==> src/rtl/kanagawa_quad_port_memory_arbiter.sv <==
// +----------------------------------------------------------------------------+
// | kanagawa_quad_port_memory_arbiter                                          |
// | Shares one 2W/2R memory among NUM_REQ requesters.                          |
// | Two round-robin arbiters drive the memory ports. A tag pipeline routes     |
// | each read response back to the requester that issued it.                   |
// | Optional stall counters: define KANAGAWA_QPM_ARBITER_STALL_STATS_EN.       |
// | Rev 1.0 - initial release                                                  |
// +----------------------------------------------------------------------------+
`default_nettype none

module kanagawa_quad_port_memory_arbiter #(
    parameter int NUM_REQ      = 4,
    parameter int DATA_WIDTH   = 32,
    parameter int ADDR_WIDTH   = 10,
    parameter int READ_LATENCY = 2
) (
    input  logic                          clk,
    input  logic                          rst,
    input  logic [NUM_REQ-1:0]            wr_valid_in,
    input  logic [NUM_REQ*ADDR_WIDTH-1:0] wr_addr_in,
    input  logic [NUM_REQ*DATA_WIDTH-1:0] wr_data_in,
    output logic [NUM_REQ-1:0]            wr_ready_out,
    input  logic [NUM_REQ-1:0]            rd_valid_in,
    input  logic [NUM_REQ*ADDR_WIDTH-1:0] rd_addr_in,
    output logic [NUM_REQ-1:0]            rd_ready_out,
    output logic [NUM_REQ-1:0]            rsp_valid_out,
    output logic [NUM_REQ*DATA_WIDTH-1:0] rsp_data_out,
    output logic [1:0]                    mem_wren_out,
    output logic [2*ADDR_WIDTH-1:0]       mem_write_addr_out,
    output logic [2*DATA_WIDTH-1:0]       mem_data_out,
    output logic [1:0]                    mem_rden_out,
    output logic [2*ADDR_WIDTH-1:0]       mem_read_addr_out,
    input  logic [2*DATA_WIDTH-1:0]       mem_q_in,
    output logic [NUM_REQ*16-1:0]         stall_count_out
);

    localparam int c_IDX_W = (NUM_REQ > 1) ? $clog2(NUM_REQ) : 1;

    function automatic logic [c_IDX_W-1:0] f_wrap(input logic [c_IDX_W-1:0] base,
                                                  input int ofs);
        int v_sum;
        v_sum = int'(base) + ofs;
        if (v_sum >= NUM_REQ) begin
            v_sum = v_sum - NUM_REQ;
        end
        return v_sum[c_IDX_W-1:0];
    endfunction

    logic [c_IDX_W-1:0] r_wr_ptr;
    logic [c_IDX_W-1:0] r_rd_ptr;
    logic [c_IDX_W-1:0] w_wr_ptr_nxt;
    logic [c_IDX_W-1:0] w_rd_ptr_nxt;

    logic [1:0]         w_wr_vld;
    logic [c_IDX_W-1:0] w_wr_idx [2];
    logic [c_IDX_W-1:0] w_wr_scan;
    logic [1:0]         w_rd_vld;
    logic [c_IDX_W-1:0] w_rd_idx [2];
    logic [c_IDX_W-1:0] w_rd_scan;

    logic [1:0]         w_pop_vld;
    logic [c_IDX_W-1:0] w_pop_id [2];

    // Write scan: port 1 skips anyone targeting port 0's address; they retry later.
    always_comb begin
        w_wr_vld    = 2'b00;
        w_wr_idx[0] = '0;
        w_wr_idx[1] = '0;
        w_wr_scan   = '0;
        for (int k = 0; k < NUM_REQ; k++) begin
            w_wr_scan = f_wrap(r_wr_ptr, k);
            if (!rst && wr_valid_in[w_wr_scan]) begin
                if (!w_wr_vld[0]) begin
                    w_wr_vld[0] = 1'b1;
                    w_wr_idx[0] = w_wr_scan;
                end else if (!w_wr_vld[1] &&
                             (wr_addr_in[int'(w_wr_scan)*ADDR_WIDTH +: ADDR_WIDTH] !=
                              wr_addr_in[int'(w_wr_idx[0])*ADDR_WIDTH +: ADDR_WIDTH])) begin
                    w_wr_vld[1] = 1'b1;
                    w_wr_idx[1] = w_wr_scan;
                end
            end
        end
    end

    always_comb begin
        w_rd_vld    = 2'b00;
        w_rd_idx[0] = '0;
        w_rd_idx[1] = '0;
        w_rd_scan   = '0;
        for (int k = 0; k < NUM_REQ; k++) begin
            w_rd_scan = f_wrap(r_rd_ptr, k);
            if (!rst && rd_valid_in[w_rd_scan]) begin
                if (!w_rd_vld[0]) begin
                    w_rd_vld[0] = 1'b1;
                    w_rd_idx[0] = w_rd_scan;
                end else if (!w_rd_vld[1]) begin
                    w_rd_vld[1] = 1'b1;
                    w_rd_idx[1] = w_rd_scan;
                end
            end
        end
    end

    always_comb begin
        wr_ready_out       = '0;
        rd_ready_out       = '0;
        mem_wren_out       = w_wr_vld;
        mem_rden_out       = w_rd_vld;
        mem_write_addr_out = '0;
        mem_data_out       = '0;
        mem_read_addr_out  = '0;
        for (int p = 0; p < 2; p++) begin
            if (w_wr_vld[p]) begin
                wr_ready_out[w_wr_idx[p]] = 1'b1;
                mem_write_addr_out[p*ADDR_WIDTH +: ADDR_WIDTH] =
                    wr_addr_in[int'(w_wr_idx[p])*ADDR_WIDTH +: ADDR_WIDTH];
                mem_data_out[p*DATA_WIDTH +: DATA_WIDTH] =
                    wr_data_in[int'(w_wr_idx[p])*DATA_WIDTH +: DATA_WIDTH];
            end
            if (w_rd_vld[p]) begin
                rd_ready_out[w_rd_idx[p]] = 1'b1;
                mem_read_addr_out[p*ADDR_WIDTH +: ADDR_WIDTH] =
                    rd_addr_in[int'(w_rd_idx[p])*ADDR_WIDTH +: ADDR_WIDTH];
            end
        end
    end

    // Pointer moves past the last requester granted this cycle.
    always_comb begin
        w_wr_ptr_nxt = r_wr_ptr;
        if (w_wr_vld[1]) begin
            w_wr_ptr_nxt = f_wrap(w_wr_idx[1], 1);
        end else if (w_wr_vld[0]) begin
            w_wr_ptr_nxt = f_wrap(w_wr_idx[0], 1);
        end
        w_rd_ptr_nxt = r_rd_ptr;
        if (w_rd_vld[1]) begin
            w_rd_ptr_nxt = f_wrap(w_rd_idx[1], 1);
        end else if (w_rd_vld[0]) begin
            w_rd_ptr_nxt = f_wrap(w_rd_idx[0], 1);
        end
    end

    always_ff @(posedge clk) begin
        if (rst) begin
            r_wr_ptr <= '0;
            r_rd_ptr <= '0;
        end else begin
            r_wr_ptr <= w_wr_ptr_nxt;
            r_rd_ptr <= w_rd_ptr_nxt;
        end
    end

    generate
        for (genvar p = 0; p < 2; p++) begin : g_rd_port
            logic [READ_LATENCY-1:0] r_tag_v;
            logic [c_IDX_W-1:0]      r_tag_id [READ_LATENCY];

            always_ff @(posedge clk) begin
                if (rst) begin
                    r_tag_v <= '0;
                end else begin
                    r_tag_v[0] <= w_rd_vld[p];
                    for (int s = 1; s < READ_LATENCY; s++) begin
                        r_tag_v[s] <= r_tag_v[s-1];
                    end
                end
                r_tag_id[0] <= w_rd_idx[p];
                for (int s = 1; s < READ_LATENCY; s++) begin
                    r_tag_id[s] <= r_tag_id[s-1];
                end
            end

            assign w_pop_vld[p] = r_tag_v[READ_LATENCY-1];
            assign w_pop_id[p]  = r_tag_id[READ_LATENCY-1];
        end
    endgenerate

    // Both ports were issued in the same cycle to distinct ids, so no collision here.
    always_comb begin
        rsp_valid_out = '0;
        rsp_data_out  = '0;
        for (int p = 0; p < 2; p++) begin
            if (w_pop_vld[p]) begin
                rsp_valid_out[w_pop_id[p]] = 1'b1;
                rsp_data_out[int'(w_pop_id[p])*DATA_WIDTH +: DATA_WIDTH] =
                    mem_q_in[p*DATA_WIDTH +: DATA_WIDTH];
            end
        end
    end

`ifdef KANAGAWA_QPM_ARBITER_STALL_STATS_EN
    generate
        for (genvar i = 0; i < NUM_REQ; i++) begin : g_stall
            logic [15:0] r_cnt;
            logic        w_stall;

            assign w_stall = (wr_valid_in[i] & ~wr_ready_out[i]) |
                             (rd_valid_in[i] & ~rd_ready_out[i]);

            always_ff @(posedge clk) begin
                if (rst) begin
                    r_cnt <= '0;
                end else if (w_stall && (r_cnt != 16'hFFFF)) begin
                    r_cnt <= r_cnt + 16'd1;
                end
            end

            assign stall_count_out[i*16 +: 16] = r_cnt;
        end
    endgenerate
`else
    assign stall_count_out = '0;
`endif

endmodule

`default_nettype wire

==> config.mk <==
export PLATFORM = asap7
export DESIGN_NAME = kanagawa_quad_port_memory_arbiter
export DESIGN_NICKNAME = d
export VERILOG_FILES = /design/src/rtl/kanagawa_quad_port_memory_arbiter.sv
export SDC_FILE = /design/constraint.sdc
export NUM_CORES = 1
export LEC_CHECK = 0
export BUFFER_PORTS_ARGS = -buffer_cell BUFx2_ASAP7_75t_R
export CORE_UTILIZATION = 35
export CORNER = BC
export CTS_BUF_LIST = BUFx16f_ASAP7_75t_R
export DETAILED_ROUTE_END_ITERATION = 8
export SLEW_MARGIN = 20
export SYNTH_ARGS = -nofsm -noshare
export SYNTH_HDL_FRONTEND = slang
export SYNTH_SLANG_ARGS = --single-unit
==> constraint.sdc <==
# times in ps, capacitances in fF
create_clock -name clk -period 453 [get_ports clk]
set_input_delay 0 -clock clk [delete_from_list [all_inputs] [get_ports clk]]
set_output_delay 0 -clock clk [all_outputs]
set_load 0.5 [all_outputs]
# ---- After elaboration in Yosys (flattened, before gate mapping)
# Memory sizes are Yosys's and may differ from the RTL's.
# Index checks and enable logic that the tools add are counted.
dict set report classes {
  n_bitwise 4
  reduce_logical 21
  n_lt_le_gt_ge 32
  shift 16
  eq_ne 3
  addsub 24
  n_mux 101
  mul 10
}
# op n
set ops {}
lappend ops {{40-bit by 7-bit variable part select with 10-bit output} 10}
lappend ops {{128-bit two-way mux} 2}
lappend ops {{32-bit by 33-bit variable shift with 128-bit output, first input constant} 2}
lappend ops {{128-bit by 8-bit variable part select with 32-bit output} 2}
lappend ops {{32-bit by 33-bit variable part select with 128-bit output} 2}
lappend ops {{128-bit bitwise AND} 1}
lappend ops {{128-bit bitwise mux} 1}
lappend ops {{2-bit two-way mux} 41}
lappend ops {{7-bit negation with 33-bit output} 2}
lappend ops {{32-bit two-way mux} 2}
lappend ops {{2-bit by 3-bit multiplier with 5-bit output, second input constant} 10}
lappend ops {{4-bit two-way mux} 12}
lappend ops {{2-bit by 3-bit less-than comparator with 1-bit output, second input constant} 14}
lappend ops {{10-bit two-way mux} 4}
lappend ops {{3-bit >= comparator, second input constant} 10}
lappend ops {{10-bit inequality test} 3}
lappend ops {{1-bit two-way mux} 25}
lappend ops {{2-bit by 1-bit subtractor with 2-bit output, second input constant} 12}
lappend ops {{2-bit by 1-bit adder with 3-bit output, second input constant} 6}
lappend ops {{1-bit binary-select mux with 2-bit select} 8}
lappend ops {{1-bit logical AND} 16}
lappend ops {{2-bit by 2-bit adder with 3-bit output, second input constant} 4}
lappend ops {{1-bit demux with 2-bit select} 6}
lappend ops {{2-bit by 1-bit >= comparator with 1-bit output, second input constant} 6}
lappend ops {{4 further kinds} 10}
dict set report totals {
  mem_count 2
  inputBits 282
  reg_bits 8
  mem_bits_rw 8
  output_inout_bits 312
  word_cells 217
}
# memory depth word_bits read_ports rd_clocked_by_memory_dff write_ports line
set mem_list {}
lappend mem_list {{g_rd_port[0].r_tag_id} 2 2 2 0 2 158} ;# logic [c_IDX_W-1:0] r_tag_id [READ_LATENCY];
lappend mem_list {{g_rd_port[1].r_tag_id} 2 2 2 0 2 158}

# ---- Longest topological paths before layout
# Gate-level depths: netlist of run 1.
dict set report logic_depth {
  ltp_word 33
  depth_mapped 19
  ltp_nobuf 14
}

# ---- Worst setup path after synthesis of run 1
# OpenSTA, ideal clock, no wires.
dict set report synth_path {
  path_type {flip-flop to flip-flop}
  start {register r_wr_ptr[0]}
  end {register r_wr_ptr[1]}
  path_slack_ps 25.7
  setup_time_ps 10.1
  required_time_ps 442.9
  synth_period_minus_slack_ps 427.3
  stages_incl_launch_ff 19
  t_arrival_ps 417.2
  n_path_buf 4
  path_cell_list {DFFHQNx1 BUFx6f OR2x2 NAND3x1 AOI211x1 BUFx6f OA21x2 BUFx3 AND2x2 AO21x1 OA21x2 XOR2x2 AND5x1 AO31x2 NAND2x2 BUFx3 AND2x2 OR5x1 OA211x2}
}
dict set report synth_via {
  elab_chain_cells 26
  word_cells_on_any_way 80
}
# element line
set synth_lines {}
lappend synth_lines {{start: declaration} 49} ;# logic [c_IDX_W-1:0] r_wr_ptr;
lappend synth_lines {{start signal: assignment} 150} ;# r_wr_ptr <= w_wr_ptr_nxt;
lappend synth_lines {{2-bit by 3-bit >= comparator with 1-bit output / 2-bit by 1-bit subtractor with 2-bit output (equally long branches)} {43, 44}}
lappend synth_lines {{2-bit two-way mux} 43} ;# if (v_sum >= NUM_REQ) begin
lappend synth_lines {{1-bit binary-select mux with 2-bit select} 72} ;# if (!rst && wr_valid_in[w_wr_scan]) begin
lappend synth_lines {{1-bit two-way mux (not written as such)} 72}
lappend synth_lines {{1-bit logical AND} 72}
lappend synth_lines {{2-bit two-way mux} 72}
lappend synth_lines {{2-bit by 3-bit multiplier with 5-bit output} 78} ;# wr_addr_in[int'(w_wr_idx[0])*ADDR_WIDTH +: ADDR_WIDTH])) begin
lappend synth_lines {{40-bit by 7-bit variable part select with 10-bit output} 78}
lappend synth_lines {{[... 10 more ...]} -}
lappend synth_lines {{1-bit logical AND} 76} ;# end else if (!w_wr_vld[1] &&
lappend synth_lines {{2-bit two-way mux} 76}
lappend synth_lines {{2-bit two-way mux} 73} ;# if (!w_wr_vld[0]) begin
lappend synth_lines {{4-bit two-way mux} 72}
lappend synth_lines {{2-bit by 1-bit adder with 3-bit output} 42} ;# v_sum = int'(base) + ofs;
lappend synth_lines {{3-bit >= comparator / 2-bit by 1-bit subtractor with 2-bit output (equally long branches)} {43, 44}}
lappend synth_lines {{2-bit two-way mux} 43}
lappend synth_lines {{2-bit two-way mux} 132} ;# if (w_wr_vld[1]) begin
# Parallel ways exist; a longest one is shown, timed or not. The select of a mux whose other input is x is not followed.
# A chain may end at the register's enable or synchronous reset.

# ---- Worst setup path in the final report of run 1
dict set report layout_path {
  start {register r_wr_ptr[0]}
  end {output mem_data_out[57]}
}
dict set report layout_via {
  elab_chain_cells 24
  word_cells_on_any_way 70
}
# element line
set layout_lines {}
lappend layout_lines {{2-bit by 3-bit >= comparator with 1-bit output / 2-bit by 1-bit subtractor with 2-bit output (equally long branches)} {43, 44}}
lappend layout_lines {{2-bit two-way mux} 43}
lappend layout_lines {{1-bit binary-select mux with 2-bit select} 72}
lappend layout_lines {{1-bit two-way mux (not written as such)} 72}
lappend layout_lines {{1-bit logical AND} 72}
lappend layout_lines {{2-bit two-way mux} 72}
lappend layout_lines {{2-bit by 3-bit multiplier with 5-bit output} 78}
lappend layout_lines {{40-bit by 7-bit variable part select with 10-bit output} 78}
lappend layout_lines {{[... 8 more ...]} -}
lappend layout_lines {{2-bit two-way mux} 72}
lappend layout_lines {{1-bit logical NOT} 76}
lappend layout_lines {{1-bit logical AND} 76}
lappend layout_lines {{2-bit two-way mux} 76}
lappend layout_lines {{2-bit two-way mux} 73}
lappend layout_lines {{4-bit two-way mux} 72}
lappend layout_lines {{128-bit by 8-bit variable part select with 32-bit output} 119} ;# wr_data_in[int'(w_wr_idx[p])*DATA_WIDTH +: DATA_WIDTH];
lappend layout_lines {{32-bit two-way mux (*)} 114} ;# if (w_wr_vld[p]) begin
lappend layout_lines {{end: declaration} 30} ;# output logic [2*DATA_WIDTH-1:0] mem_data_out,
# Mark *: on every way between the ends. The rest lies on a longest branch, timed or not. The select of a mux whose other input is x is not followed.

==> flow_summary_export.csv, run 1 <==
group,metric,value,unit
run_status,result_of_the_run,"finished with violations",
run_status,failed_checks,"setup timing",
cells_and_area,utilization,45.9,%
setup_path,path_cells,"BUFx6f -> NAND2x2 -> OAI21x1 -> BUFx6f -> AO221x1 -> OA211x2 -> AO221x1 -> OR4x1 -> XOR2x2 -> OR4x1 -> OA31x2 -> OA211x2 -> XNOR2x2 -> NAND2x2 -> BUFx6f -> BUFx12f -> AO21x1 -> AO22x2 -> BUFx2",
cells_and_area,finalNetCount,2310,
cts,clock_tree.htree_level_count,1,
setup_path,start_kind,"register",
power_and_ir_drop,leak_pwr,138,nW
power_and_ir_drop,finalPower,0.00405,W
cts,cts-root-buf,"BUFx16f_ASAP7_75t_R",
yosys,post_synthesis_compound_gate_area_fraction,45.9,%
sta,report.final.slew_viol_count,0,
sta,fmaxAchievable,2.17,GHz
floorplanning,die_y,22.8,um
yosys,post_synth_and_or_nand_nor_area_fraction,33.4,%
cts,numCtsBuffers,3,
cells_and_area,num_antenna_cells,0,
yosys,cell_type_with_the_largest_total_area_after_synthesis,"AO21x1_ASAP7_75t_R",
yosys,synth_comb_area_leader,"compound AO/OA/AOI/OAI gates",
placement,io_buffer_count,529,
cts,cts.clk_slew.worst_paths,8,ps
setup_path,reg2regPathDepth,19,
route,initialDrtViolationCount,526,
yosys,synth.top_cell.area_share,13.3,%
min_path,holdCritStartpoint,"rst",
route,drt-vias-per-instance,8.55,
route,ant_nets,0,
placement,postPlaceCellArea,186,sq um
cells_and_area,finalInstanceArea,195,sq um
grt,grt.total_usage,13.7,%
yosys,syn_inst,1554,
yosys,primary_ff_master_synth,"DFFHQNx1_ASAP7_75t_R",
yosys,synth-xor-area-share,3.40,%
cells_and_area,final_layout_size_suffix_gt1_share,55.6,%
setup_path,timing.reg2reg.setup_slack,10,ps
power_and_ir_drop,power.density,20700,nW/um^2
setup_path,crit_path_end_kind,"primary output",
yosys,postSynthAreaPerCell,0.0973,sq um
sta,setup_viol,45,
cells_and_area,final_common_cell,"BUFx2_ASAP7_75t_R",
yosys,leading_cell_types_by_total_area_after_synthesis,"AO21x1_ASAP7_75t_R (13%), AND2x2_ASAP7_75t_R (13%), BUFx2_ASAP7_75t_R (11%)",
floorplanning,floorplan.die_area,519,sq um
route,vias,18620,
cells_and_area,final_cell_mix,"BUFx2_ASAP7_75t_R (512), AO21x1_ASAP7_75t_R (226), AND2x2_ASAP7_75t_R (223)",
setup_path,criticalPathCategory,"register to primary output",
cts,cts_hold_repair.buffers,0,
floorplanning,ios,594,
yosys,synth.yosys.warnings,1,
setup_path,cpPeakStageDelay,47,ps
sta,worst_path_setup_slack_after_routing,-7.79,ps
setup_path,crit_slowest_cell,"DFFHQNx2_ASAP7_75t_R",
yosys,synth_adder_area_share,0.174,%
setup_path,worst_r2r_startpoint,"r_wr_ptr[0]",
cts,cts_sinks,16,
grt,grt_overflow,0,
placement,hpwlAfterDp,4910,um
setup_path,path_max_fanout,12,
setup_path,worst_r2r_endpoint,"r_wr_ptr[1]",
yosys,synth.cell_area,151,sq um
sta,max_slew.worst_pin.slew,167,ps
route,drt-wirelength-per-cell,3.00,um
power_and_ir_drop,maximum_vdd_drop,8.51,mV
grt,vias_in_the_first_global_route,16043,
grt,grt_pass1_wl,9110,um
sta,worst_slew_margin_rel,47.9,%
grt,largest_net_degree_at_the_start_of_global_routing,73,
floorplanning,floorplan.core_area,426,sq um
floorplanning,floorplan.rows,76,
min_path,timing.hold.worst.class,"primary input to register",
setup_path,cpMostUsedCell,"BUFx6f_ASAP7_75t_R",
sta,finClkSkew,0.789,ps
min_path,count_of_cells_along_the_worst_hold_path,3,
job,max-cap-violations,0,
yosys,seq_area_frac_synth,3.09,%
setup_path,cp_data_arrival_time,461,ps
floorplanning,floorplan.initialDensity,35.5,%
yosys,postSynth.asyncResetShare,0,%
floorplanning,die_w,22.8,um
sta,worst_hold_margin,11.9,ps
sta,setup_repair_after_global_routing_missed_its_margin,"true",
min_path,worst_hold_path.endpoint,"g_rd_port[0].r_tag_v[1]",
placement,gp_congestion,0.630,
route,drc,0,
setup_path,critPathRequiredTime,453,ps
cts,clockBufferDepth,2,
cts,clock_tree_from_tritoncts,"done",
yosys,ys_ff_latch,16,
route,route.final.wire_length,6540,um
yosys,netlist-cell-type-count,42,
sta,timing_hold_violations_final,0,
sta,period_share,102,%
cts,worst_skew_pair.late_latency,28,ps
cells_and_area,area_growth,29.3,%
sta,min_period,461,ps
route,number_of_detailed_route_iterations_in_the_first_pass,5,
## where the power goes
part | internal [W] | total [W] | switching [W]
Sequential | 0.0000954 | 0.000120 | 0.0000244
Combinational | 0.00210 | 0.00384 | 0.00174
Clock | 0.0000610 | 0.0000840 | 0.0000229
## synthesized netlist by cell type (2+ instances only)
cell	number
AO21x1_ASAP7_75t_R	230
BUFx2_ASAP7_75t_R	226
AND2x2_ASAP7_75t_R	224
AO32x1_ASAP7_75t_R	135
OA211x2_ASAP7_75t_R	115
AND3x1_ASAP7_75t_R	114
OR3x1_ASAP7_75t_R	79
INVx1_ASAP7_75t_R	55
NAND2x1_ASAP7_75t_R	55
NOR2x1_ASAP7_75t_R	40
AO22x1_ASAP7_75t_R	33
OA21x2_ASAP7_75t_R	29
OR2x2_ASAP7_75t_R	22
AO221x1_ASAP7_75t_R	19
BUFx3_ASAP7_75t_R	19
XOR2x2_ASAP7_75t_R	17
DFFHQNx1_ASAP7_75t_R	16
AO22x2_ASAP7_75t_R	14
AOI21x1_ASAP7_75t_R	14
XNOR2x2_ASAP7_75t_R	14
AND4x1_ASAP7_75t_R	13
OAI21x1_ASAP7_75t_R	13
OR4x1_ASAP7_75t_R	11
OAI22x1_ASAP7_75t_R	8
AOI211x1_ASAP7_75t_R	6
AOI221x1_ASAP7_75t_R	4
NAND2x2_ASAP7_75t_R	4
OA31x2_ASAP7_75t_R	4
BUFx6f_ASAP7_75t_R	3
AND5x1_ASAP7_75t_R	2
AOI22x1_ASAP7_75t_R	2
INVx2_ASAP7_75t_R	2
MAJx2_ASAP7_75t_R	2
NAND3x1_ASAP7_75t_R	2
## logic make-up after synthesis
kind of cell             count (synthesis)
other                                    1
adder cells (fa/ha/maj)                  2
buffers and inverters                  305
AO/OA/AOI/OAI                          630
flip-flops                              16
XOR/XNOR                                32
AND/OR/NAND/NOR                        568
## stage by stage
step	worst slack [ps]	TNS, ps	std cells
2_1_floorplan	25.7	0	1617
3_3_place_gp	3.66	0	2123
3_5_place_dp	0.206	0	2123
4_1_cts	-2.66	-28.7	2158
5_1_grt	-16.4	-587	2179
6_report	-7.79	-217	2179
## what timing repair did
action,CTS,global route
pin swaps,12,42
gates resized for setup,43,66
setup buffers,26,12
gates cloned,6,13
setup endpoints to repair,46,55
## area by class of cell
type | instances | area [sq um]
Tap cell | 152 | 4.43
Sequential cell | 16 | 4.69
Clock inverter | 1 | 0.0583
Timing Repair Buffer | 651 | 53.7
Clock buffer | 3 | 0.962
Tie cell | 64 | 2.80
Multi-Input combinational cell | 1235 | 126
Inverter | 57 | 2.55
Fill cell | 2421 | 230
## sequential cells by signal, summed over array words and instances, names as in the netlist
signal and cells:
g_rd_port.r_tag_v 4, g_rd_port.r_tag_id 8, r_rd_ptr 2, r_wr_ptr 2
## critical path: cells and delay by family (launching register included)
kind	cells	cell delay, ps
AO/OA/AOI/OAI	8	162
XOR/XNOR	2	49
buffers and inverters	5	89
flip-flops	1	47
AND/OR/NAND/NOR	4	77
## worst max-delay path by stage
stage                     slack, ps                      to  cells after the start         from
final                            -8        mem_data_out[57]                     19  r_wr_ptr[0]
after global routing            -16        mem_data_out[59]                     19  r_wr_ptr[0]
after CTS                        -3  mem_write_addr_out[17]                     19  r_wr_ptr[0]
after detailed placement        0.2         wr_ready_out[0]                     15  r_wr_ptr[0]
after global placement            4         wr_ready_out[0]                     15  r_wr_ptr[0]
after floorplan                  26             r_wr_ptr[1]                     18  r_wr_ptr[0]
## routing by layer
metal	routed length, um	up-vias	GRT usage, %
M4	1140	446	5.38
M6	0	0	0
M3	2930	2017	26.0
M1	-	6629	-
M2	2020	9528	30.9
M5	446	0	4.65
M7	0	-	0
No activity file was read; power rests on OpenSTA's default activity.
==> run 2: changes to the inputs <==
--- a/config.mk
+++ b/config.mk
@@ -10,6 +10,8 @@
 export CORNER = BC
 export CTS_BUF_LIST = BUFx16f_ASAP7_75t_R
 export DETAILED_ROUTE_END_ITERATION = 8
+export HOLD_SLACK_MARGIN = 8.0
+export RECOVER_POWER = 25
 export SLEW_MARGIN = 20
 export SYNTH_ARGS = -nofsm -noshare
 export SYNTH_HDL_FRONTEND = slang
==> run 2 against run 1 <==
The flow finishes with violations (capacitance limit, setup timing). Largest power group unchanged. Total power about the same. Largest cell class unchanged. Critical path depth did not move. Combinational power hardly changed. Routed wire length stayed put. Final cell count unchanged. Sequential power hardly changed. Clock power is essentially flat. Critical path type unchanged. Sequential share of layout area is essentially flat. Sequential cell count is the same. Non-clock buffer count stayed put. First-iteration DRC count unchanged. Clock skew is the same.
==> flow_summary_export.csv, run 2 (synthesis gave the netlist of run 1 again) <==
group,metric,value,unit
setup_path,critical_path.endpoint,"mem_data_out[57]",
cells_and_area,fill_cells,2422,
setup_path,worst_r2r_startpoint,"r_wr_ptr[0]",
cells_and_area,area_growth,29.3,%
cts,worst_skew_pair.late_latency,28,ps
setup_path,timing.critical_path.from,"r_wr_ptr[0]",
min_path,holdCritStartpoint,"rst",
placement,hpwlAfterDp,4910,um
cells_and_area,registers.top_by_ff_count,"g_rd_port.r_tag_id",
power_and_ir_drop,internal-power,0.00226,W
cts,cts_hold_repair.buffers,0,
setup_path,timing.reg2reg.setup_slack,10,ps
route,vias,18620,
setup_path,path_max_fanout,12,
cells_and_area,final_cell_mix,"BUFx2_ASAP7_75t_R (512), AO21x1_ASAP7_75t_R (226), AND2x2_ASAP7_75t_R (223)",
sta,worst_path_setup_slack_after_routing,-7.79,ps
sta,worst_hold_margin,11.9,ps
power_and_ir_drop,maximum_vdd_drop,8.51,mV
floorplanning,die_y,22.8,um
power_and_ir_drop,p_clk_share,2.1,%
floorplanning,die_w,22.8,um
cells_and_area,layout_top_registers,"g_rd_port.r_tag_id x8, g_rd_port.r_tag_v x4",
route,drt-vias-per-instance,8.55,
floorplanning,floorplan.die_area,519,sq um
cts,cts_sinks,16,
route,initialDrtViolationCount,526,
floorplanning,floorplan.core_area,426,sq um
sta,total_neg_setup_slack,-217,ps
floorplanning,floorplan.rows,76,
run_status,result_of_the_run,"finished with violations",
power_and_ir_drop,switchingPower,0.00179,W
grt,grt_overflow,0,
sta,timing_hold_violations_final,0,
setup_path,crit_path_end_kind,"primary output",
route,route.m3.wl,2930,um
cts,clockBufferDepth,2,
cts,clock_tree.htree_level_count,1,
floorplanning,ios,594,
cells_and_area,multi_input_comb_area,126,sq um
power_and_ir_drop,power.density,20700,nW/um^2
route,m2_length,2020,um
cts,numCtsBuffers,3,
sta,setup_viol,45,
grt,grt.total_usage,13.7,%
placement,io_buffer_count,529,
setup_path,criticalPathCategory,"register to primary output",
min_path,timing.hold.worst.class,"primary input to register",
setup_path,start_kind,"register",
cells_and_area,num_antenna_cells,0,
cells_and_area,final_common_cell,"BUFx2_ASAP7_75t_R",
sta,fmaxAchievable,2.17,GHz
power_and_ir_drop,power.share.switching,44.2,%
power_and_ir_drop,finalPower,0.00405,W
route,ant_nets,0,
route,drt-wirelength-per-cell,3.00,um
power_and_ir_drop,comb_power_share,95.0,%
cts,cts-root-buf,"BUFx16f_ASAP7_75t_R",
sta,report.final.slew_viol_count,0,
cells_and_area,finalNetCount,2310,
route,number_of_detailed_route_iterations_in_the_first_pass,5,
run_status,failed_checks,"capacitance limit, setup timing",
sta,worst_slew_margin_rel,2.49,%
job,max-cap-violations,1,
setup_path,cp_data_arrival_time,461,ps
setup_path,reg2regPathDepth,19,
power_and_ir_drop,seq_power_share,3.0,%
route,wl_m4,1140,um
route,route.final.wire_length,6540,um
power_and_ir_drop,leak_pwr,138,nW
grt,largest_net_degree_at_the_start_of_global_routing,73,
cells_and_area,sequential_cell_area,4.69,sq um
sta,setup_repair_after_global_routing_missed_its_margin,"true",
route,drc,0,
grt,grt_pass1_wl,9110,um
placement,gp_congestion,0.630,
setup_path,worst_r2r_endpoint,"r_wr_ptr[1]",
cells_and_area,number_of_flip_flops_in_the_largest_register,8,
cts,cts.clk_slew.worst_paths,8,ps
sta,finClkSkew,0.789,ps
cells_and_area,final_layout_size_suffix_gt1_share,55.6,%
setup_path,critPathRequiredTime,453,ps
grt,vias_in_the_first_global_route,16043,
cts,clock_tree_from_tritoncts,"done",
sta,min_period,461,ps
sta,max_slew.worst_pin.slew,312,ps
floorplanning,floorplan.initialDensity,35.5,%
sta,period_share,102,%
## run 2: changes by cell type in the layout (fill, tap and decap cells not counted)
cell / change
INVx1_ASAP7_75t_R: +1
INVx2_ASAP7_75t_R: -1
## run 2: power groups by stage
stage / Combinational, W / Clock (W) / Sequential, W
6_report: 0.00384 / 0.0000840 / 0.000120
5_1_grt: 0.00397 / 0.0000867 / 0.000122
4_1_cts: 0.00365 / 0.0000851 / 0.000120
3_5_place_dp: 0.00346 / 0 / 0.000123
3_3_place_gp: 0.00344 / 0 / 0.000123
2_1_floorplan: 0.00271 / 0 / 0.000110
## run 2: per-stage QoR
step                      setup WS [ps]  util [%]  instances  cell area (sq um)
final                             -7.79      45.9       2179                195
after global routing              -16.4      45.9       2179                195
after CTS                         -2.66      45.1       2158                192
after detailed placement          0.206      43.7       2123                186
after global placement             3.66      43.7       2123                186
after floorplan                    25.7         -       1617                154
## run 2: cell type report
cell class	count	area share, %
Clock inverter	1	0.0298
Timing Repair Buffer	651	27.5
Tie cell	64	1.43
Inverter	57	1.30
Multi-Input combinational cell	1235	64.6
Clock buffer	3	0.492
Tap cell	152	2.27
Sequential cell	16	2.40
## run 2: worst min-delay path by stage
stage	end	cells after the start
after CTS	g_rd_port[0].r_tag_v[1]	3
after detailed placement	g_rd_port[1].r_tag_id[0][3]	1
final	g_rd_port[0].r_tag_v[1]	3
after global routing	g_rd_port[0].r_tag_v[1]	3
after floorplan	rsp_data_out[0]	1
after global placement	g_rd_port[1].r_tag_id[0][2]	1
## run 2: what timing repair did
item	CTS	global route
gates resized for setup	43	66
endpoints found under the setup margin	46	55
pin swaps	12	42
gates cloned	6	13
setup buffers	26	12
## run 2: layer usage
layer / share of wire (%) / vias to the layer above / track usage (%)
M7: 0 / - / 0
M6: 0 / 0 / 0
M5: 6.8 / 0 / 4.65
M4: 17 / 446 / 5.38
M3: 45 / 2017 / 26.0
M2: 31 / 9528 / 30.9
M1: - / 6629 / -
## run 2: worst max-delay path, cell delays in order, from the launching register on
cell and delay (ps):
DFFHQNx2_ASAP7_75t_R 47, BUFx6f_ASAP7_75t_R 20, NAND2x2_ASAP7_75t_R 13, OAI21x1_ASAP7_75t_R 17, BUFx6f_ASAP7_75t_R 19, AO221x1_ASAP7_75t_R 20, OA211x2_ASAP7_75t_R 26, AO221x1_ASAP7_75t_R 22
OR4x1_ASAP7_75t_R 24, XOR2x2_ASAP7_75t_R 20, OR4x1_ASAP7_75t_R 25, OA31x2_ASAP7_75t_R 20, OA211x2_ASAP7_75t_R 24, XNOR2x2_ASAP7_75t_R 29, NAND2x2_ASAP7_75t_R 14, BUFx6f_ASAP7_75t_R 20
BUFx12f_ASAP7_75t_R 17, AO21x1_ASAP7_75t_R 15, AO22x2_ASAP7_75t_R 18, BUFx2_ASAP7_75t_R 13
==> run 3: changes to the inputs <==
--- a/config.mk
+++ b/config.mk
@@ -6,12 +6,14 @@
 export NUM_CORES = 1
 export LEC_CHECK = 0
 export BUFFER_PORTS_ARGS = -buffer_cell BUFx2_ASAP7_75t_R
+export CORE_MARGIN = 1.2
 export CORE_UTILIZATION = 35
 export CORNER = BC
 export CTS_BUF_LIST = BUFx16f_ASAP7_75t_R
 export DETAILED_ROUTE_END_ITERATION = 8
 export HOLD_SLACK_MARGIN = 8.0
 export RECOVER_POWER = 25
+export SKIP_LAST_GASP = 1
 export SLEW_MARGIN = 20
 export SYNTH_ARGS = -nofsm -noshare
 export SYNTH_HDL_FRONTEND = slang
==> run 3 against run 2 <==
Non-clock buffer count decreased by 21. Clock-buffer cell count is the same. Global-route usage shrank 0.58 points. The flow still finishes with violations (capacitance limit, setup timing).
==> flow_summary_export.csv, run 3 (synthesis gave the netlist of run 1 again) <==
group,metric,value,unit
cells_and_area,area_growth,26.0,%
floorplanning,ios,594,
power_and_ir_drop,internal-power,0.00208,W
power_and_ir_drop,leak_pwr,132,nW
sta,report.final.slew_viol_count,0,
route,route.m3.wl,2890,um
route,drc,0,
sta,finClkSkew,1.33,ps
setup_path,crit_path_end_kind,"primary output",
floorplanning,floorplan.core_area,426,sq um
cts,clock_tree_from_tritoncts,"done",
cells_and_area,layout.cells.non_filler,2157,
cells_and_area,final_layout_size_suffix_gt1_share,54.7,%
min_path,count_of_cells_along_the_worst_hold_path,3,
setup_path,path_max_fanout,22,
floorplanning,floorplan.die_area,537,sq um
floorplanning,floorplan.initialDensity,35.5,%
route,initialDrtViolationCount,543,
sta,fmaxAchievable,2.12,GHz
cts,cts.clk_slew.worst_paths,8,ps
setup_path,timing.reg2reg.setup_slack,27,ps
route,wl_m4,1100,um
sta,max_slew.worst_pin.slew,298,ps
grt,gr-usage-m2,28.6,%
cells_and_area,number_of_flip_flops_in_the_largest_register,8,
run_status,failed_checks,"capacitance limit, setup timing",
cells_and_area,utilization,44.8,%
cells_and_area,final_cell_mix,"BUFx2_ASAP7_75t_R (532), AO21x1_ASAP7_75t_R (226), AND2x2_ASAP7_75t_R (223)",
setup_path,critPathRequiredTime,453,ps
sta,timing_hold_violations_final,0,
setup_path,worst_r2r_startpoint,"r_wr_ptr[0]",
grt,gr-usage-m3,25.2,%
sta,period_share,104,%
sta,setup_viol,43,
setup_path,reg2regPathDepth,18,
placement,dpl.cell_count,2119,
min_path,timing.hold.worst.class,"primary input to register",
floorplanning,floorplan.rows,76,
grt,grt_most_used_layer,"M2",
cts,cts_sinks,16,
power_and_ir_drop,switchingPower,0.00172,W
sta,setup_repair_after_global_routing_missed_its_margin,"true",
setup_path,cp_data_arrival_time,472,ps
cells_and_area,layout_top_registers,"g_rd_port.r_tag_id x8, g_rd_port.r_tag_v x4",
route,m2_length,2000,um
setup_path,timing.critical_path.from,"r_wr_ptr[0]",
run_status,result_of_the_run,"finished with violations",
power_and_ir_drop,comb_power_share,94.7,%
cts,clock_tree.htree_level_count,1,
placement,io_buffer_count,529,
power_and_ir_drop,p_clk_share,2.2,%
route,ant_nets,0,
setup_path,criticalPathCategory,"register to primary output",
sta,worst_path_setup_slack_after_routing,-19.2,ps
setup_path,start_kind,"register",
route,number_of_detailed_route_iterations_in_the_first_pass,4,
cells_and_area,finalNetCount,2288,
placement,gp_congestion,0.640,
cts,cts_hold_repair.buffers,0,
job,max-cap-violations,1,
floorplanning,die_w,23.2,um
grt,grt_util_m4,5.81,%
grt,grt_pass1_wl,9080,um
setup_path,worst_r2r_endpoint,"r_wr_ptr[1]",
route,drt-wirelength-per-cell,2.98,um
cts,cts-root-buf,"BUFx16f_ASAP7_75t_R",
cts,clockBufferDepth,2,
min_path,worst_hold_path.endpoint,"g_rd_port[0].r_tag_v[1]",
cts,numCtsBuffers,3,
route,route.final.wire_length,6430,um
grt,vias_in_the_first_global_route,15713,
placement,hpwlAfterDp,5000,um
grt,largest_net_degree_at_the_start_of_global_routing,70,
power_and_ir_drop,power.density,20000,nW/um^2
cts,worst_skew_pair.late_latency,28,ps
power_and_ir_drop,power.share.switching,45.2,%
route,drt-vias-per-instance,8.56,
grt,grt_overflow,0,
cells_and_area,num_antenna_cells,0,
cells_and_area,final_common_cell,"BUFx2_ASAP7_75t_R",
power_and_ir_drop,maximum_vdd_drop,7.06,mV
sta,worst_slew_margin_rel,6.78,%
route,vias,18459,
min_path,holdCritStartpoint,"rst",
sta,min_period,472,ps
grt,grt.total_usage,13.1,%
power_and_ir_drop,seq_power_share,3.1,%
floorplanning,die_y,23.2,um
cells_and_area,registers.top_by_ff_count,"g_rd_port.r_tag_id",
==> run 3: cell count changes in the layout (fill, tap and decap cells not counted), moves of 2 or more <==
cell,before,now
BUFx2_ASAP7_75t_R,512,532
AO22x2_ASAP7_75t_R,20,16
BUFx6f_ASAP7_75t_R,41,22
BUFx4_ASAP7_75t_R,2,0
NAND2x2_ASAP7_75t_R,8,5
BUFx12f_ASAP7_75t_R,10,3
NAND2x1_ASAP7_75t_R,53,55
BUFx4f_ASAP7_75t_R,0,4
BUFx3_ASAP7_75t_R,86,68
AO22x1_ASAP7_75t_R,27,31
==> run 3: worst max-delay path by stage <==
stage                            end  slack [ps]  cells past startpoint
floorplan                r_wr_ptr[1]          26                     18
global placement    mem_data_out[56]          11                     18
detailed placement  mem_data_out[56]          10                     18
CTS                 mem_data_out[36]         -11                     17
global route        mem_data_out[51]         -27                     19
finish              mem_data_out[38]         -19                     19
==> run 3: worst max-delay path: stages (launching register included) <==
cell                  delay, ps
DFFHQNx2_ASAP7_75t_R         48
BUFx6f_ASAP7_75t_R           20
NAND2x2_ASAP7_75t_R          12
OAI21x1_ASAP7_75t_R          19
BUFx6f_ASAP7_75t_R           21
AO221x1_ASAP7_75t_R          21
OA211x2_ASAP7_75t_R          25
AO221x1_ASAP7_75t_R          22
OR4x1_ASAP7_75t_R            24
XOR2x2_ASAP7_75t_R           20
OR4x1_ASAP7_75t_R            29
OA31x2_ASAP7_75t_R           19
OA211x2_ASAP7_75t_R          23
XNOR2x2_ASAP7_75t_R          27
BUFx6f_ASAP7_75t_R           16
BUFx6f_ASAP7_75t_R           15
AND3x1_ASAP7_75t_R           19
AO21x1_ASAP7_75t_R           16
AO22x1_ASAP7_75t_R           20
BUFx2_ASAP7_75t_R            14
==> run 3: cell type report <==
cell class / count / area [sq um]
fillers: 2373 / 235
flip-flops and latches: 16 / 4.69
inverters: 57 / 2.54
repair buffers: 630 / 49.3
tie cells: 64 / 2.80
clock buffers: 3 / 0.962
multi-input cells: 1234 / 126
well taps: 152 / 4.43
clock inverters: 1 / 0.0583
==> run 3: timing repair <==
| action | in CTS | in global routing |
|---|---|---|
| pin swaps | 1 | 14 |
| gates cloned | 4 | 4 |
| setup buffers | 9 | 17 |
| resized for setup | 15 | 16 |
| setup endpoints to repair | 46 | 52 |
==> run 3: power groups by stage <==
stage / clock [W] / combinational (W) / sequential [W]
floorplan: 0 / 0.00271 / 0.000110
global placement: 0 / 0.00344 / 0.000121
detailed placement: 0 / 0.00345 / 0.000121
CTS: 0.0000847 / 0.00350 / 0.000119
global route: 0.0000871 / 0.00373 / 0.000120
finish: 0.0000839 / 0.00360 / 0.000119
==> run 3: stage by stage <==
step                setup WS, ps  total power, W  hold WS (ps)  cell area [sq um]  TNS (ps)
finish                     -19.2         0.00381          13.5                191      -587
global route               -27.2         0.00394          14.9                191     -1036
CTS                        -11.1         0.00370          12.1                188      -297
detailed placement          9.67         0.00357          28.4                185         0
global placement            10.6         0.00356          28.2                185         0
floorplan                   25.7         0.00282          11.1                154         0
==> run 3: metal layers <==
| layer | vias up | share of wire, % |
|---|---|---|
| M7 | - | 0 |
| M2 | 9527 | 31 |
| M4 | 437 | 17 |
| M1 | 6585 | - |
| M5 | 2 | 6.7 |
| M6 | 0 | 0 |
| M3 | 1908 | 45 |
